**src/rtl/vsetvl_unit.sv**
```systemverilog
// rtl/vsetvl_unit.sv - vector configuration (vsetvli/vsetivli/vsetvl) execution unit
//
// Decodes RVV config instructions, computes VLMAX and the new vl, and writes
// the result to the vector CSR block and the scalar register file.
//
// Ports:
//   clk, nrst        clock, asynchronous active-low reset
//   instr_valid      instr/rs1_data/rs2_data valid this cycle
//   instr            32-bit instruction word
//   rs1_data         AVL source
//   rs2_data         vtype source for vsetvl
//   cur_vl           current vl from the vector CSR block
//   instr_ready      unit idle, can accept an instruction
//   vconfig_wr_en    one-cycle CSR write strobe
//   vl_out           new vl
//   vtype_out        new vtype in [30:20], other bits zero
//   rd_wr_en         one-cycle scalar write strobe (rd != x0)
//   rd_addr          scalar destination index
//   rd_data          scalar write value (new vl)
module vsetvl_unit #(
   parameter int VLEN = 512
) (
   input  logic        clk,
   input  logic        nrst,
   input  logic        instr_valid,
   input  logic [31:0] instr,
   input  logic [31:0] rs1_data,
   input  logic [31:0] rs2_data,
   input  logic [31:0] cur_vl,
   output logic        instr_ready,
   output logic        vconfig_wr_en,
   output logic [31:0] vl_out,
   output logic [31:0] vtype_out,
   output logic        rd_wr_en,
   output logic [4:0]  rd_addr,
   output logic [31:0] rd_data
);

   localparam logic [31:0] VLEN_W = 32'(VLEN);

   typedef enum logic [1:0] {IDLE, CALC, WB} state_t;

   state_t      state_q, state_d;
   logic [10:0] vtype_q, vtype_d;
   logic [31:0] avl_q, avl_d;
   logic [4:0]  rd_q, rd_d;
   logic        ready_q, ready_d;
   logic        cfg_wr_q, cfg_wr_d;
   logic        rd_wr_q, rd_wr_d;
   logic [31:0] vl_q, vl_d;
   logic [10:0] vtype_out_q, vtype_out_d;
   logic [4:0]  rd_addr_q, rd_addr_d;

   // Only vtype[10:0] of rs2 is architecturally meaningful here.
   logic unused_rs2;
   assign unused_rs2 = ^rs2_data[31:11];

   // ---------------- decode (IDLE) ----------------
   logic        is_cfg;
   logic        is_vsetivli;
   logic        is_vsetvl;
   logic [10:0] dec_vtype;
   logic [31:0] dec_avl;
   logic [4:0]  dec_rs1;
   logic [4:0]  dec_rd;

   always_comb begin
      dec_rs1     = instr[19:15];
      dec_rd      = instr[11:7];
      is_vsetivli = (instr[31:30] == 2'b11);
      is_vsetvl   = (instr[31:25] == 7'b1000000);
      is_cfg      = (instr[6:0] == 7'b1010111) && (instr[14:12] == 3'b111) &&
                    (!instr[31] || is_vsetivli || is_vsetvl);

      if (is_vsetivli)      dec_vtype = {1'b0, instr[29:20]};
      else if (is_vsetvl)   dec_vtype = rs2_data[10:0];
      else                  dec_vtype = instr[30:20];

      // For vsetivli the rs1 field is the immediate AVL.
      if (is_vsetivli)        dec_avl = {27'd0, dec_rs1};
      else if (dec_rs1 != 0)  dec_avl = rs1_data;
      else if (dec_rd != 0)   dec_avl = 32'hFFFF_FFFF;
      else                    dec_avl = cur_vl;
   end

   // ---------------- VLMAX / vl (CALC) ----------------
   logic [2:0]  vsew;
   logic [2:0]  vlmul;
   logic [31:0] vlmax_base;
   logic [1:0]  frac_sh;
   logic [31:0] vlmax;
   logic        illegal;
   logic [31:0] new_vl;
   logic [10:0] new_vtype;

   always_comb begin
      vsew       = vtype_q[5:3];
      vlmul      = vtype_q[2:0];
      vlmax_base = VLEN_W >> (32'd3 + 32'(vsew[1:0]));
      // 101/110/111 encode LMUL 1/8, 1/4, 1/2 -> right shift of 3/2/1.
      frac_sh    = 2'(~vlmul[1:0]) + 2'd1;
      vlmax      = vlmul[2] ? (vlmax_base >> frac_sh) : (vlmax_base << vlmul[1:0]);
      illegal    = (|vtype_q[10:6]) || vsew[2] || (vlmul == 3'b100) || (vlmax == 32'd0);
      new_vl     = illegal ? 32'd0 : ((avl_q < vlmax) ? avl_q : vlmax);
      new_vtype  = illegal ? 11'h400 : vtype_q;
   end

   // ---------------- next state ----------------
   always_comb begin
      state_d     = state_q;
      vtype_d     = vtype_q;
      avl_d       = avl_q;
      rd_d        = rd_q;
      ready_d     = ready_q;
      cfg_wr_d    = 1'b0;
      rd_wr_d     = 1'b0;
      vl_d        = vl_q;
      vtype_out_d = vtype_out_q;
      rd_addr_d   = rd_addr_q;

      case (state_q)
         IDLE: begin
            // Non-config instructions are consumed silently.
            if (instr_valid && is_cfg) begin
               vtype_d = dec_vtype;
               avl_d   = dec_avl;
               rd_d    = dec_rd;
               ready_d = 1'b0;
               state_d = CALC;
            end
         end
         CALC: begin
            // Result registers are loaded here so they are stable for all of WB
            // and rd_addr/rd_data hold until the next result.
            vl_d        = new_vl;
            vtype_out_d = new_vtype;
            rd_addr_d   = rd_q;
            cfg_wr_d    = 1'b1;
            rd_wr_d     = (rd_q != 5'd0);
            state_d     = WB;
         end
         WB: begin
            ready_d = 1'b1;
            state_d = IDLE;
         end
         default: begin
            ready_d = 1'b1;
            state_d = IDLE;
         end
      endcase
   end

   always_ff @(posedge clk or negedge nrst) begin
      if (!nrst) begin
         state_q     <= IDLE;
         vtype_q     <= 11'd0;
         avl_q       <= 32'd0;
         rd_q        <= 5'd0;
         ready_q     <= 1'b1;
         cfg_wr_q    <= 1'b0;
         rd_wr_q     <= 1'b0;
         vl_q        <= 32'd0;
         vtype_out_q <= 11'd0;
         rd_addr_q   <= 5'd0;
      end else begin
         state_q     <= state_d;
         vtype_q     <= vtype_d;
         avl_q       <= avl_d;
         rd_q        <= rd_d;
         ready_q     <= ready_d;
         cfg_wr_q    <= cfg_wr_d;
         rd_wr_q     <= rd_wr_d;
         vl_q        <= vl_d;
         vtype_out_q <= vtype_out_d;
         rd_addr_q   <= rd_addr_d;
      end
   end

   assign instr_ready   = ready_q;
   assign vconfig_wr_en = cfg_wr_q;
   assign vl_out        = vl_q;
   assign vtype_out     = {1'b0, vtype_out_q, 20'd0};
   assign rd_wr_en      = rd_wr_q;
   assign rd_addr       = rd_addr_q;
   assign rd_data       = vl_q;

endmodule

```
**config.mk**
```make
export PLATFORM = ihp-sg13g2
export DESIGN_NAME = vsetvl_unit
export DESIGN_NICKNAME = d
export VERILOG_FILES = /design/src/rtl/vsetvl_unit.sv
export SDC_FILE = /design/constraint.sdc
export NUM_CORES = 1
export LEC_CHECK = 0
export ABC_AREA = 1
export BUFFER_PORTS_ARGS = -buffer_cell sg13g2_buf_4
export CAP_MARGIN = 20
export CORE_MARGIN = 22
export CORE_UTILIZATION = 44
export CTS_CLUSTER_DIAMETER = 80
export DETAILED_ROUTE_END_ITERATION = 6
export GPL_TIMING_DRIVEN = 0
export PLACE_DENSITY_LB_ADDON = 0.25
export SLEW_MARGIN = 20
export SYNTH_ARGS = -nofsm -noshare
export SYNTH_HDL_FRONTEND = slang
export SYNTH_SLANG_ARGS = --single-unit
```
**constraint.sdc**
```tcl
create_clock -name clk -period 1.4 [get_ports clk]
set_input_delay 0.07 -clock clk [delete_from_list [all_inputs] [get_ports clk]]
set_output_delay 0.07 -clock clk [all_outputs]
set_load 0.05 [all_outputs]
```
==> qor.csv, run 1 <==
stage,metric,value,unit
sta,period_minus_slack,1.62,ns
yosys,avgSynthCellArea,14.4,um2
power,power,0.00591,W
placed_design,place_area,11400,um2
placed_design,dp_hpwl,19000,um
route,first_pass_iters,4,
sta,worst_slew_pin_slew,0.238,ns
grt,grt.total_usage,9.10,%
yosys,yosysUniqueCellTypes,35,
outcome,status,"finished, violations left",
worst_setup_path,critPathMaxFanout,8,
outcome,violations,"max-fanout violations, negative setup slack",
yosys,synth_seq_area_share,42.3,%
finish,area_growth,49.0,%
finish,drive_gt1_share,28.5,%
finish,fin_area,12800,um2
sta,setup_ws,-0.220,ns
worst_setup_path,endpoint_kind,flop,
clocking,cts_tree,done,
placed_design,place.gp.congestion,0.608,
clocking,clk_latency,0.30,ns
yosys,ys_warn_count,1,
clocking,cts_num_sinks,74,
grt,grt_overflow,0,
finish,num_antenna_cells,0,
route,wl,23100,um
die,fp.dieW,184,um
die,initial_core_util,45.2,%
route,wl_metal3,9740,um
clocking,cts_root_buffer,buf_8,
die,n_tap_cell,0,
clocking,cts_buffers,17,
die,die_h,184,um
die,ioPinCount,235,
worst_setup_path,required,1.57,ns
sta,tns,-1.92,ns
hold_path,min_path_type,input pin to flop,
grt,grt_pass1_vias,4710,
die,core,18900,um2
sta,rsz0062_at_grt,true,
flow_run,drv_cap,0,
grt,grt_use_metal2,23.6,%
power,p_leak,505,nW
yosys,netlist.area_leader.share,42.3,%
sta,hold_slack,0.00708,ns
route,dr_wl_metal4,459,um
grt,grt_util_metal3,13.8,%
worst_setup_path,worstPathArrival,1.79,ns
sta,relSlewSlack,90.5,%
yosys,synthMostInstantiatedCell,buf_1,
grt,grt_pass1_wl,34000,um
yosys,netlist_instances,597,
die,num_rows,36,
sta,fmax,0.617,GHz
power,ir_drop,12900,uV
yosys,synth_ff_type,dfrbpq_1,
route,avgRoutedWirePerCell,25.4,um
yosys,synth_common_cells,"buf_1, inv_1, nand2_1, dfrbpq_1, o21ai_1",
sta,setup_viol,10,
finish,nFillCells,900,
yosys,yosys_register_bits,74,
route,drc,0,
yosys,netlist_top_cells_area,"dfrbpq_1, buf_1, nand2_1",
yosys,yosysTopAreaCell,dfrbpq_1,
finish,multi_input_area,3350,um2
grt,grt_use_metal4,0.0803,%
grt,grt_max_degree,17,
placed_design,portBuffers,143,
sta,skew,0.00638,ns
route,drt-initial-drc-count,257,
route,vias,4555,
finish,layout.area.seq,3630,um2
yosys,syn_area,8570,um2
route,wl_metal2,12900,um
grt,busiest_layer,Metal2,
power,p_per_area,463,nW/um2
grt,antenna_found_initial,0,
sta,hold_viol_final,0,
worst_setup_path,cp-start-kind,flop,
clocking,clockBufferDepth,2,
sta,slew_violations,0,
clocking,h-tree-depth,4,
finish,num-nets-final,1036,
worst_setup_path,worst-setup-path-type,flop to flop,
sta,drv_fanout,1,
route,vias_per_cell,5.01,
route,postRouteAntennaNets,0,
sta,min_period_over_period,116,%
clocking,path_clk_slew,0.03,ns
die,dieArea,33700,um2
==> power breakdown <==
group          internal, W  switching, W  total, W
clock network      0.00172      0.000723   0.00244
registers          0.00285    0.00000712   0.00286
logic             0.000258      0.000356  0.000614
==> metal layers <==
layer	share of wire, %	vias to the layer above
Metal1	-	2465
Metal3	42	82
Metal4	2.0	2
Metal2	56	2006
Metal5	0.069	-
==> kinds of logic after synthesis <==
group / after synthesis / synth area share, %
other: 1 / 0.0847
muxes: 27 / 5.72
DFF: 74 / 42.3
AOI/OAI and AO/OA: 88 / 11.3
buffers and inverters: 209 / 19.5
and+or+nand+nor: 194 / 20.4
xor gates and xnor gates: 4 / 0.678
==> cells in the final DEF (no fill, tap or decap), drive strengths merged <==
cell	instances
nor2b	3
nand2b	12
nand4	1
nor3	7
xor2	1
xnor2	3
buf	335
a221oi	26
nand2	107
nor2	16
tielo	70
and2	1
a22oi	11
a21oi	15
mux2	27
dlygate4sd3	12
and4	1
dfrbpq	74
inv	105
or4	1
nand3	33
nor4	12
o21ai	36
==> final timing paths <==
path                                 startpoint  slack (ns)  cells past startpoint               to
worst max-delay path                 vtype_q[3]       -0.22                     18       rd_data[3]
worst min-delay path                rs2_data[9]       0.007                      3       vtype_q[9]
worst max register to register       vtype_q[3]       -0.22                     18       rd_data[3]
worst min register to register  vtype_out_q[10]        0.29                      2  vtype_out_q[10]
max in group asynchronous                  nrst        0.66                      4       vtype_q[3]
min in group asynchronous                  nrst        0.18                      2  vtype_out_q[10]
==> per-stage QoR <==
| stage | worst slack (ns) | std cells | util (%) |
|---|---|---|---|
| after floorplan | 0.0170 | 666 | - |
| after global placement | -0.146 | 809 | 58.8 |
| after detailed placement | -0.740 | 847 | 60.3 |
| after CTS | -0.199 | 887 | 66.2 |
| after global routing | -0.330 | 909 | 67.4 |
| final | -0.220 | 909 | 67.4 |
==> flip-flops by register name, indices dropped and copies added (netlist names), 2 cells and up <==
signal       count
state_q          2
rd_q             5
vtype_q         11
rd_addr          5
vtype_out_q      6
rd_data         10
avl_q           32
==> worst max-delay path: stages, from the launching register on <==
cell and delay, ns:
dfrbpq_1 0.21, buf_16 0.10, nand2_2 0.06, nor2_1 0.10, nand2b_2 0.13, nand2_1 0.07
nand2_2 0.07, inv_4 0.03, a22oi_1 0.09, nand2_2 0.06, nand2_2 0.04, nand2_2 0.05
nand2_2 0.05, buf_8 0.07, nand2_2 0.09, buf_16 0.10, nand2_2 0.03, nand3_1 0.09
nand2_1 0.05
==> repair_timing <==
| action | in CTS | in global routing |
|---|---|---|
| hold buffers | 12 | 0 |
| hold endpoints to repair | 12 | 0 |
| pin swaps | 12 | 24 |
| endpoints found under the setup margin | 54 | 51 |
| setup buffers | 7 | 23 |
| resized for setup | 25 | 17 |
==> cell type report <==
class,instances,area share [%]
sequential,74,28.4
multi-input combinational,313,26.2
timing repair buffer,223,22.8
buffer,107,7.78
clock buffer,17,5.87
inverter,99,4.62
tie,70,3.98
clock inverter,6,0.256
No activity file was read; power rests on OpenSTA's default activity.
==> inputs of run 2 (changes only) <==
--- a/config.mk
+++ b/config.mk
@@ -5,7 +5,7 @@
 export SDC_FILE = /design/constraint.sdc
 export NUM_CORES = 1
 export LEC_CHECK = 0
-export ABC_AREA = 1
+export ABC_AREA = 0
 export BUFFER_PORTS_ARGS = -buffer_cell sg13g2_buf_4
 export CAP_MARGIN = 20
 export CORE_MARGIN = 22
==> qor.csv, run 2 <==
stage,metric,value,unit,change
outcome,status,"finished, violations left",,
outcome,violations,"max-fanout violations, negative setup slack",,
route,drt-initial-drc-count,376,,+46%
grt,grt.total_usage,10.8,%,+1.7 points
sta,slew_violations,0,,unchanged
worst_setup_path,r2r-end,rd_data[8],,
route,vias_per_cell,5.59,,+11%
finish,fin_area,13400,um2,+5.3%
clocking,cts_tree,done,,
finish,largest_register,avl_q,,
finish,drive_gt1_share,24.1,%,-4.4 points
worst_setup_path,worst-setup-path-type,flop to flop,,
worst_setup_path,slowest_delay,0.20,ns,about the same
yosys,yosys_register_bits,74,,unchanged
worst_setup_path,reg2reg_from,vtype_q[0],,
worst_setup_path,endpoint_kind,flop,,
worst_setup_path,crit_family,compound AO/OA/AOI/OAI gates,,
placed_design,place.gp.congestion,0.605,,-0.43%
sta,relSlewSlack,89.9,%,-0.59 points
route,first_pass_iters,5,,+1
clocking,cts_num_sinks,74,,unchanged
yosys,avgSynthCellArea,14.5,um2,+1.2%
route,drc,0,,unchanged
sta,tns,-3.59,ns,-1.67 ns
grt,grt_pass1_wl,40100,um,+18%
yosys,synth_common_cells,"buf_1, nor2_1, dfrbpq_1, nor4_1, o21ai_1",,
sta,hold_slack,0.0148,ns,+0.00770 ns
clocking,h-tree-depth,4,,unchanged
hold_path,min_path_type,input pin to flop,,
worst_setup_path,r2r.worst_path.cells,14,,-4
yosys,yosysUniqueCellTypes,37,,+5.7%
finish,largest_reg_flops,32,,unchanged
flow_run,drv_cap,0,,unchanged
worst_setup_path,required,1.62,ns,+0.05 ns
worst_setup_path,path_cells,buf_16 -> buf_16 -> buf_16 -> buf_16 -> nor2b_2 -> a221oi_1 -> o21ai_1 -> a221oi_1 -> nand2b_2 -> a221oi_1 -> buf_4 -> buf_1 -> mux2_1 -> a21o_1,,
die,ioPinCount,235,,unchanged
worst_setup_path,r2r_setup_slack,-0.41,ns,-0.19 ns
hold_path,worstHoldStart,rs1_data[9],,
clocking,cts_root_buffer,buf_4,,
finish,num-nets-final,1075,,+3.8%
hold_path,holdPathEnd,avl_q[9],,
sta,fmax,0.554,GHz,-10%
yosys,synth_ff_type,dfrbpq_1,,
yosys,netlist_instances,579,,-3.0%
clocking,path_clk_slew,0.04,ns,about the same
grt,grt_max_degree,17,,unchanged
finish,layout_common_cells,"buf_1, buf_4, nor2_1, tielo, dfrbpq_1",,
die,n_tap_cell,0,,unchanged
yosys,netlist_top_cells_area,"dfrbpq_1, buf_1, nor2_1",,
sta,hold_viol_final,0,,unchanged
placed_design,place_area,11400,um2,-0.21%
placed_design,portBuffers,143,,unchanged
grt,grt_pass1_vias,5464,,+16%
sta,setup_ws,-0.406,ns,-0.186 ns
clocking,cts_buffers,17,,unchanged
die,die_h,182,um,-0.69%
die,dieArea,33200,um2,-1.4%
route,avgRoutedWirePerCell,28.0,um,+10%
die,initial_core_util,44.9,%,-0.36 points
die,core,18700,um2,-1.0%
yosys,synthMostInstantiatedCell,buf_1,,
power,ir_drop,3520,uV,-73%
yosys,synth_seq_area_share,43.1,%,+0.78 points
route,vias,5347,,+17%
finish,area_growth,59.8,%,
yosys,netlist.area_leader.share,43.1,%,+0.78 points
yosys,yosysTopAreaCell,dfrbpq_1,,
placed_design,dp_worst_setup_slack,-0.741,ns,-0.00109 ns
worst_setup_path,cp-start-kind,flop,,
sta,setup_viol,10,,unchanged
route,postRouteAntennaNets,0,,unchanged
placed_design,dp.cells,839,,-0.94%
clocking,clk_latency,0.34,ns,+0.04 ns
sta,rsz0062_at_grt,true,,
die,fp.dieW,182,um,-0.69%
grt,antenna_found_initial,0,,unchanged
sta,period_minus_slack,1.81,ns,+0.186 ns
worst_setup_path,cp_slowest_cell,dfrbpq_2,,
sta,skew,0.00537,ns,-0.00101 ns
worst_setup_path,crit_top_cell,buf_16,,
worst_setup_path,critPathMaxFanout,8,,unchanged
placed_design,dp_hpwl,20000,um,+5.4%
worst_setup_path,cp_num_buf_inv,6,,+2
sta,min_period_over_period,129,%,+13 points
worst_setup_path,worstPathArrival,2.03,ns,+0.24 ns
finish,num_antenna_cells,0,,unchanged
power,p_per_area,382,nW/um2,-18%
grt,grt_overflow,0,,unchanged
finish,layout_commonest_cell,buf_1,,
power,p_leak,467,nW,-7.4%
finish,fin_cells,957,,+5.3%
sta,worst_slew_pin_slew,0.253,ns,+0.0149 ns
route,wl,26800,um,+16%
clocking,clockBufferDepth,2,,unchanged
die,num_rows,36,,unchanged
yosys,ys_warn_count,1,,unchanged
hold_path,hold-path-cell-count,4,,+1
finish,nFillCells,794,,-12%
yosys,syn_area,8410,um2,-1.8%
sta,drv_fanout,1,,unchanged
## run 2: logic make-up (layout without fill, tap and decap cells)
| group | Yosys count | count (layout) | share of synthesized area (%) |
|---|---|---|---|
| AND/OR/NAND/NOR | 241 | 241 | 25.8 |
| flip-flops | 74 | 74 | 43.1 |
| AO/OA/AOI/OAI | 109 | 109 | 13.8 |
| buffers and inverters | 139 | 448 | 14.1 |
| XOR/XNOR | 1 | 1 | 0.173 |
| multiplexers | 14 | 14 | 3.02 |
| other | 1 | 70 | 0.0863 |
## run 2: final cells by class
cell class	instances	area (um2)	area share [%]
sequential	74	3630	27.0
timing repair buffer	279	3880	28.8
inverter	18	99.8	0.742
multi-input combinational	365	3720	27.7
clock buffer	26	457	3.40
tie	70	508	3.78
buffer	119	1120	8.33
clock inverter	6	32.7	0.243
## run 2: worst max-delay path by stage
| stage | startpoint | to | slack [ns] | cells past startpoint |
|---|---|---|---|---|
| CTS | vtype_q[0] | rd_data[8] | -0.31 | 14 |
| floorplan | vtype_q[3] | rd_data[8] | -0.10 | 11 |
| global route | vtype_q[0] | rd_data[8] | -0.53 | 14 |
| finish | vtype_q[0] | rd_data[8] | -0.41 | 14 |
| detailed placement | vtype_q[0] | rd_data[2] | -0.74 | 15 |
| global placement | vtype_q[0] | rd_data[8] | -0.25 | 10 |
## run 2: per-layer routing
| layer | share of wire, % | vias to the layer above | track usage, % | routed length [um] |
|---|---|---|---|---|
| Metal4 | 5.7 | 3 | 0.719 | 1520 |
| Metal1 | - | 2646 | - | - |
| Metal3 | 43 | 249 | 16.3 | 11500 |
| Metal2 | 51 | 2449 | 27.7 | 13800 |
| Metal5 | 0.13 | - | 0 | 36 |
## run 2: tightest hold or removal path, stage by stage
cell     delay, ns
buf_4         0.06
nor2_1        0.06
or4_1         0.09
o21ai_1       0.04
## run 2: what timing repair did
action,in CTS,in global routing
endpoints found under the hold margin,37,1
setup buffers,27,7
pin swaps,19,15
hold buffers,56,1
cloned,0,0
setup endpoints to repair,48,51
gates resized for setup,49,25
## run 2: power by group
group | internal (W) | switching, W | total, W
Clock | 0.000946 | 0.000619 | 0.00156
Sequential | 0.00285 | 0.00000898 | 0.00286
Combinational | 0.000335 | 0.000372 | 0.000707
## run 2: through the flow
step | util [%] | power (W)
2_1_floorplan | - | 0.00321
3_3_place_gp | 58.9 | 0.00342
3_5_place_dp | 60.8 | 0.00345
4_1_cts | 70.8 | 0.00510
5_1_grt | 71.7 | 0.00528
6_report | 71.7 | 0.00513
==> inputs of run 3 (changes only) <==
--- a/config.mk
+++ b/config.mk
@@ -14,6 +14,7 @@
 export DETAILED_ROUTE_END_ITERATION = 6
 export GPL_TIMING_DRIVEN = 0
 export PLACE_DENSITY_LB_ADDON = 0.25
+export SETUP_SLACK_MARGIN = 0.3
 export SLEW_MARGIN = 20
 export SYNTH_ARGS = -nofsm -noshare
 export SYNTH_HDL_FRONTEND = slang
==> qor.csv, run 3 (synthesized netlist as in run 2, its figures left out) <==
stage,metric,value,unit,change
route,postRouteAntennaNets,0,,unchanged
outcome,status,"finished, violations left",,
finish,finalCoreUtilization,77.9,%,+6.1 points
route,dr_wl_metal4,2390,um,+57%
finish,largest_reg_flops,32,,unchanged
grt,grt.total_usage,11.0,%,+0.17 points
route,drt-initial-drc-count,400,,+6.4%
clocking,cts_root_buffer,buf_4,,
finish,largest_register,avl_q,,
route,wl_metal3,11700,um,+1.8%
worst_setup_path,critPathMaxFanout,8,,unchanged
clocking,clockBufferDepth,2,,unchanged
clocking,h-tree-depth,4,,unchanged
die,dieArea,33200,um2,unchanged
sta,fmax,0.516,GHz,-6.7%
die,die_h,182,um,unchanged
power,p_per_area,352,nW/um2,-7.7%
power,power,0.00514,W,+0.21%
sta,slew_violations,0,,unchanged
finish,area_growth,73.5,%,
hold_path,worstHoldStart,cur_vl[30],,
die,ioPinCount,235,,unchanged
sta,hold_viol_final,0,,unchanged
flow_run,drv_cap,0,,unchanged
worst_setup_path,worstPathArrival,2.15,ns,+0.12 ns
finish,num_antenna_cells,0,,unchanged
grt,grt_max_degree,17,,unchanged
grt,grt_pass1_vias,5433,,-0.57%
worst_setup_path,cp-start-kind,flop,,
hold_path,holdPathEnd,avl_q[30],,
placed_design,portBuffers,143,,unchanged
worst_setup_path,reg2reg_from,vtype_q[0],,
worst_setup_path,required,1.61,ns,about the same
finish,layout_common_cells,"buf_1, buf_4, nor2_1, tielo, dfrbpq_1",,
finish,drive_gt1_share,29.8,%,+5.7 points
sta,setup_viol,10,,unchanged
sta,skew,0.00991,ns,+0.00454 ns
worst_setup_path,endpoint_kind,flop,,
clocking,cts_buffers,17,,unchanged
placed_design,place.gp.congestion,0.614,,+1.5%
sta,relSlewSlack,88.3,%,-1.6 points
route,wl_metal2,15400,um,+12%
grt,grt_pass1_wl,40400,um,+0.72%
outcome,violations,"max-fanout violations, negative setup slack",,
finish,layout_commonest_cell,buf_1,,
die,core,18700,um2,unchanged
route,first_pass_iters,5,,unchanged
power,ir_drop,3420,uV,-3.0%
die,n_tap_cell,0,,unchanged
sta,drv_fanout,1,,unchanged
die,fp.dieW,182,um,unchanged
sta,setup_ws,-0.536,ns,-0.131 ns
clocking,clk_latency,0.34,ns,about the same
sta,rsz0062_at_grt,true,,
grt,grt_overflow,0,,unchanged
worst_setup_path,r2r-end,rd_data[5],,
route,vias,5593,,+4.6%
finish,nFillCells,678,,-15%
sta,hold_slack,0.0145,ns,-0.000294 ns
grt,antenna_found_initial,0,,unchanged
power,p_leak,428,nW,-8.4%
clocking,path_clk_slew,0.04,ns,about the same
clocking,cts_num_sinks,74,,unchanged
worst_setup_path,r2r_setup_slack,-0.54,ns,-0.13 ns
hold_path,hold-path-cell-count,4,,unchanged
die,initial_core_util,44.9,%,unchanged
clocking,cts_tree,done,,
route,drc,0,,unchanged
route,vias_per_cell,5.81,,+4.1%
sta,min_period_over_period,138,%,+9.3 points
route,wl,29500,um,+10%
worst_setup_path,worst-setup-path-type,flop to flop,,
worst_setup_path,r2r.worst_path.cells,22,,+8
die,num_rows,36,,unchanged
sta,period_minus_slack,1.94,ns,+0.131 ns
placed_design,dp_hpwl,20300,um,+1.7%
sta,worst_slew_pin_slew,0.294,ns,+0.0412 ns
route,avgRoutedWirePerCell,30.7,um,+9.6%
hold_path,min_path_type,input pin to flop,,
finish,num-nets-final,1081,,+0.56%
placed_design,dp_worst_setup_slack,-0.765,ns,-0.0239 ns
-- run 3: changes by cell type in the layout (fill, tap and decap cells not counted), moves of 4 or more --
cell and delta:
buf_16 +27, dlygate4sd3_1 -22, nor4_1 -17, nor4_2 +17, nor2_1 -4, nor2_2 +4
-- run 3: where the power goes --
part           internal (W)  switching [W]
logic              0.000312       0.000380
clock network      0.000938       0.000652
registers           0.00285     0.00000930
total               0.00410        0.00104
-- run 3: stage by stage --
step / TNS (ns) / cells / instance area, um2
global route: -5.66 / 962 / 14600
global placement: -1.85 / 791 / 11300
detailed placement: -21.05 / 838 / 11600
CTS: -2.92 / 933 / 13400
finish: -4.69 / 962 / 14600
floorplan: -0.357 / 648 / 9220
-- run 3: routing by layer --
metal / part of all wire, % / track usage [%]
Metal5: 0.17 / 0
Metal4: 8.1 / 0.909
Metal3: 40 / 15.8
Metal2: 52 / 28.9
-- run 3: timing repair --
action / 4_1_cts / 5_1_grt
pin swaps: 19 / 57
setup buffers: 34 / 24
setup endpoints to repair: 70 / 68
hold endpoints to repair: 21 / 5
hold buffers: 30 / 5
resized for setup: 82 / 84
-- run 3: worst max-delay path by stage --
stage,slack (ns),end,from,cells after the start
after global placement,-0.24,rd_data[8],vtype_q[0],10
after CTS,-0.30,rd_data[7],vtype_q[0],17
after detailed placement,-0.76,rd_data[0],vtype_q[1],14
after floorplan,-0.10,rd_data[8],vtype_q[3],11
final,-0.54,rd_data[5],vtype_q[0],22
after global routing,-0.60,rd_data[0],vtype_q[4],13
-- run 3: final cells by class --
cell class / instances / area, um2 / area share, %
inverters: 18 / 125 / 0.858
tie cells: 70 / 508 / 3.48
clock buffers: 25 / 450 / 3.08
multi-input cells: 365 / 3940 / 27.0
flip-flops and latches: 74 / 3630 / 24.9
plain buffers: 121 / 1520 / 10.4
repair buffers: 283 / 4390 / 30.0
clock inverters: 6 / 32.7 / 0.224
-- run 3: worst max-delay path: stages (launching register included) --
cell and delay [ns]:
dfrbpq_2 0.20, buf_16 0.08, buf_16 0.07, buf_16 0.07, buf_16 0.07, nor2_2 0.05
a22oi_1 0.05, nand2b_1 0.13, buf_2 0.11, buf_2 0.08, buf_1 0.07, buf_2 0.08
buf_2 0.08, buf_2 0.07, buf_1 0.06, buf_1 0.06, buf_1 0.06, buf_1 0.06
buf_1 0.07, buf_1 0.08, o21ai_1 0.05, nand3b_1 0.11, nand3_1 0.05
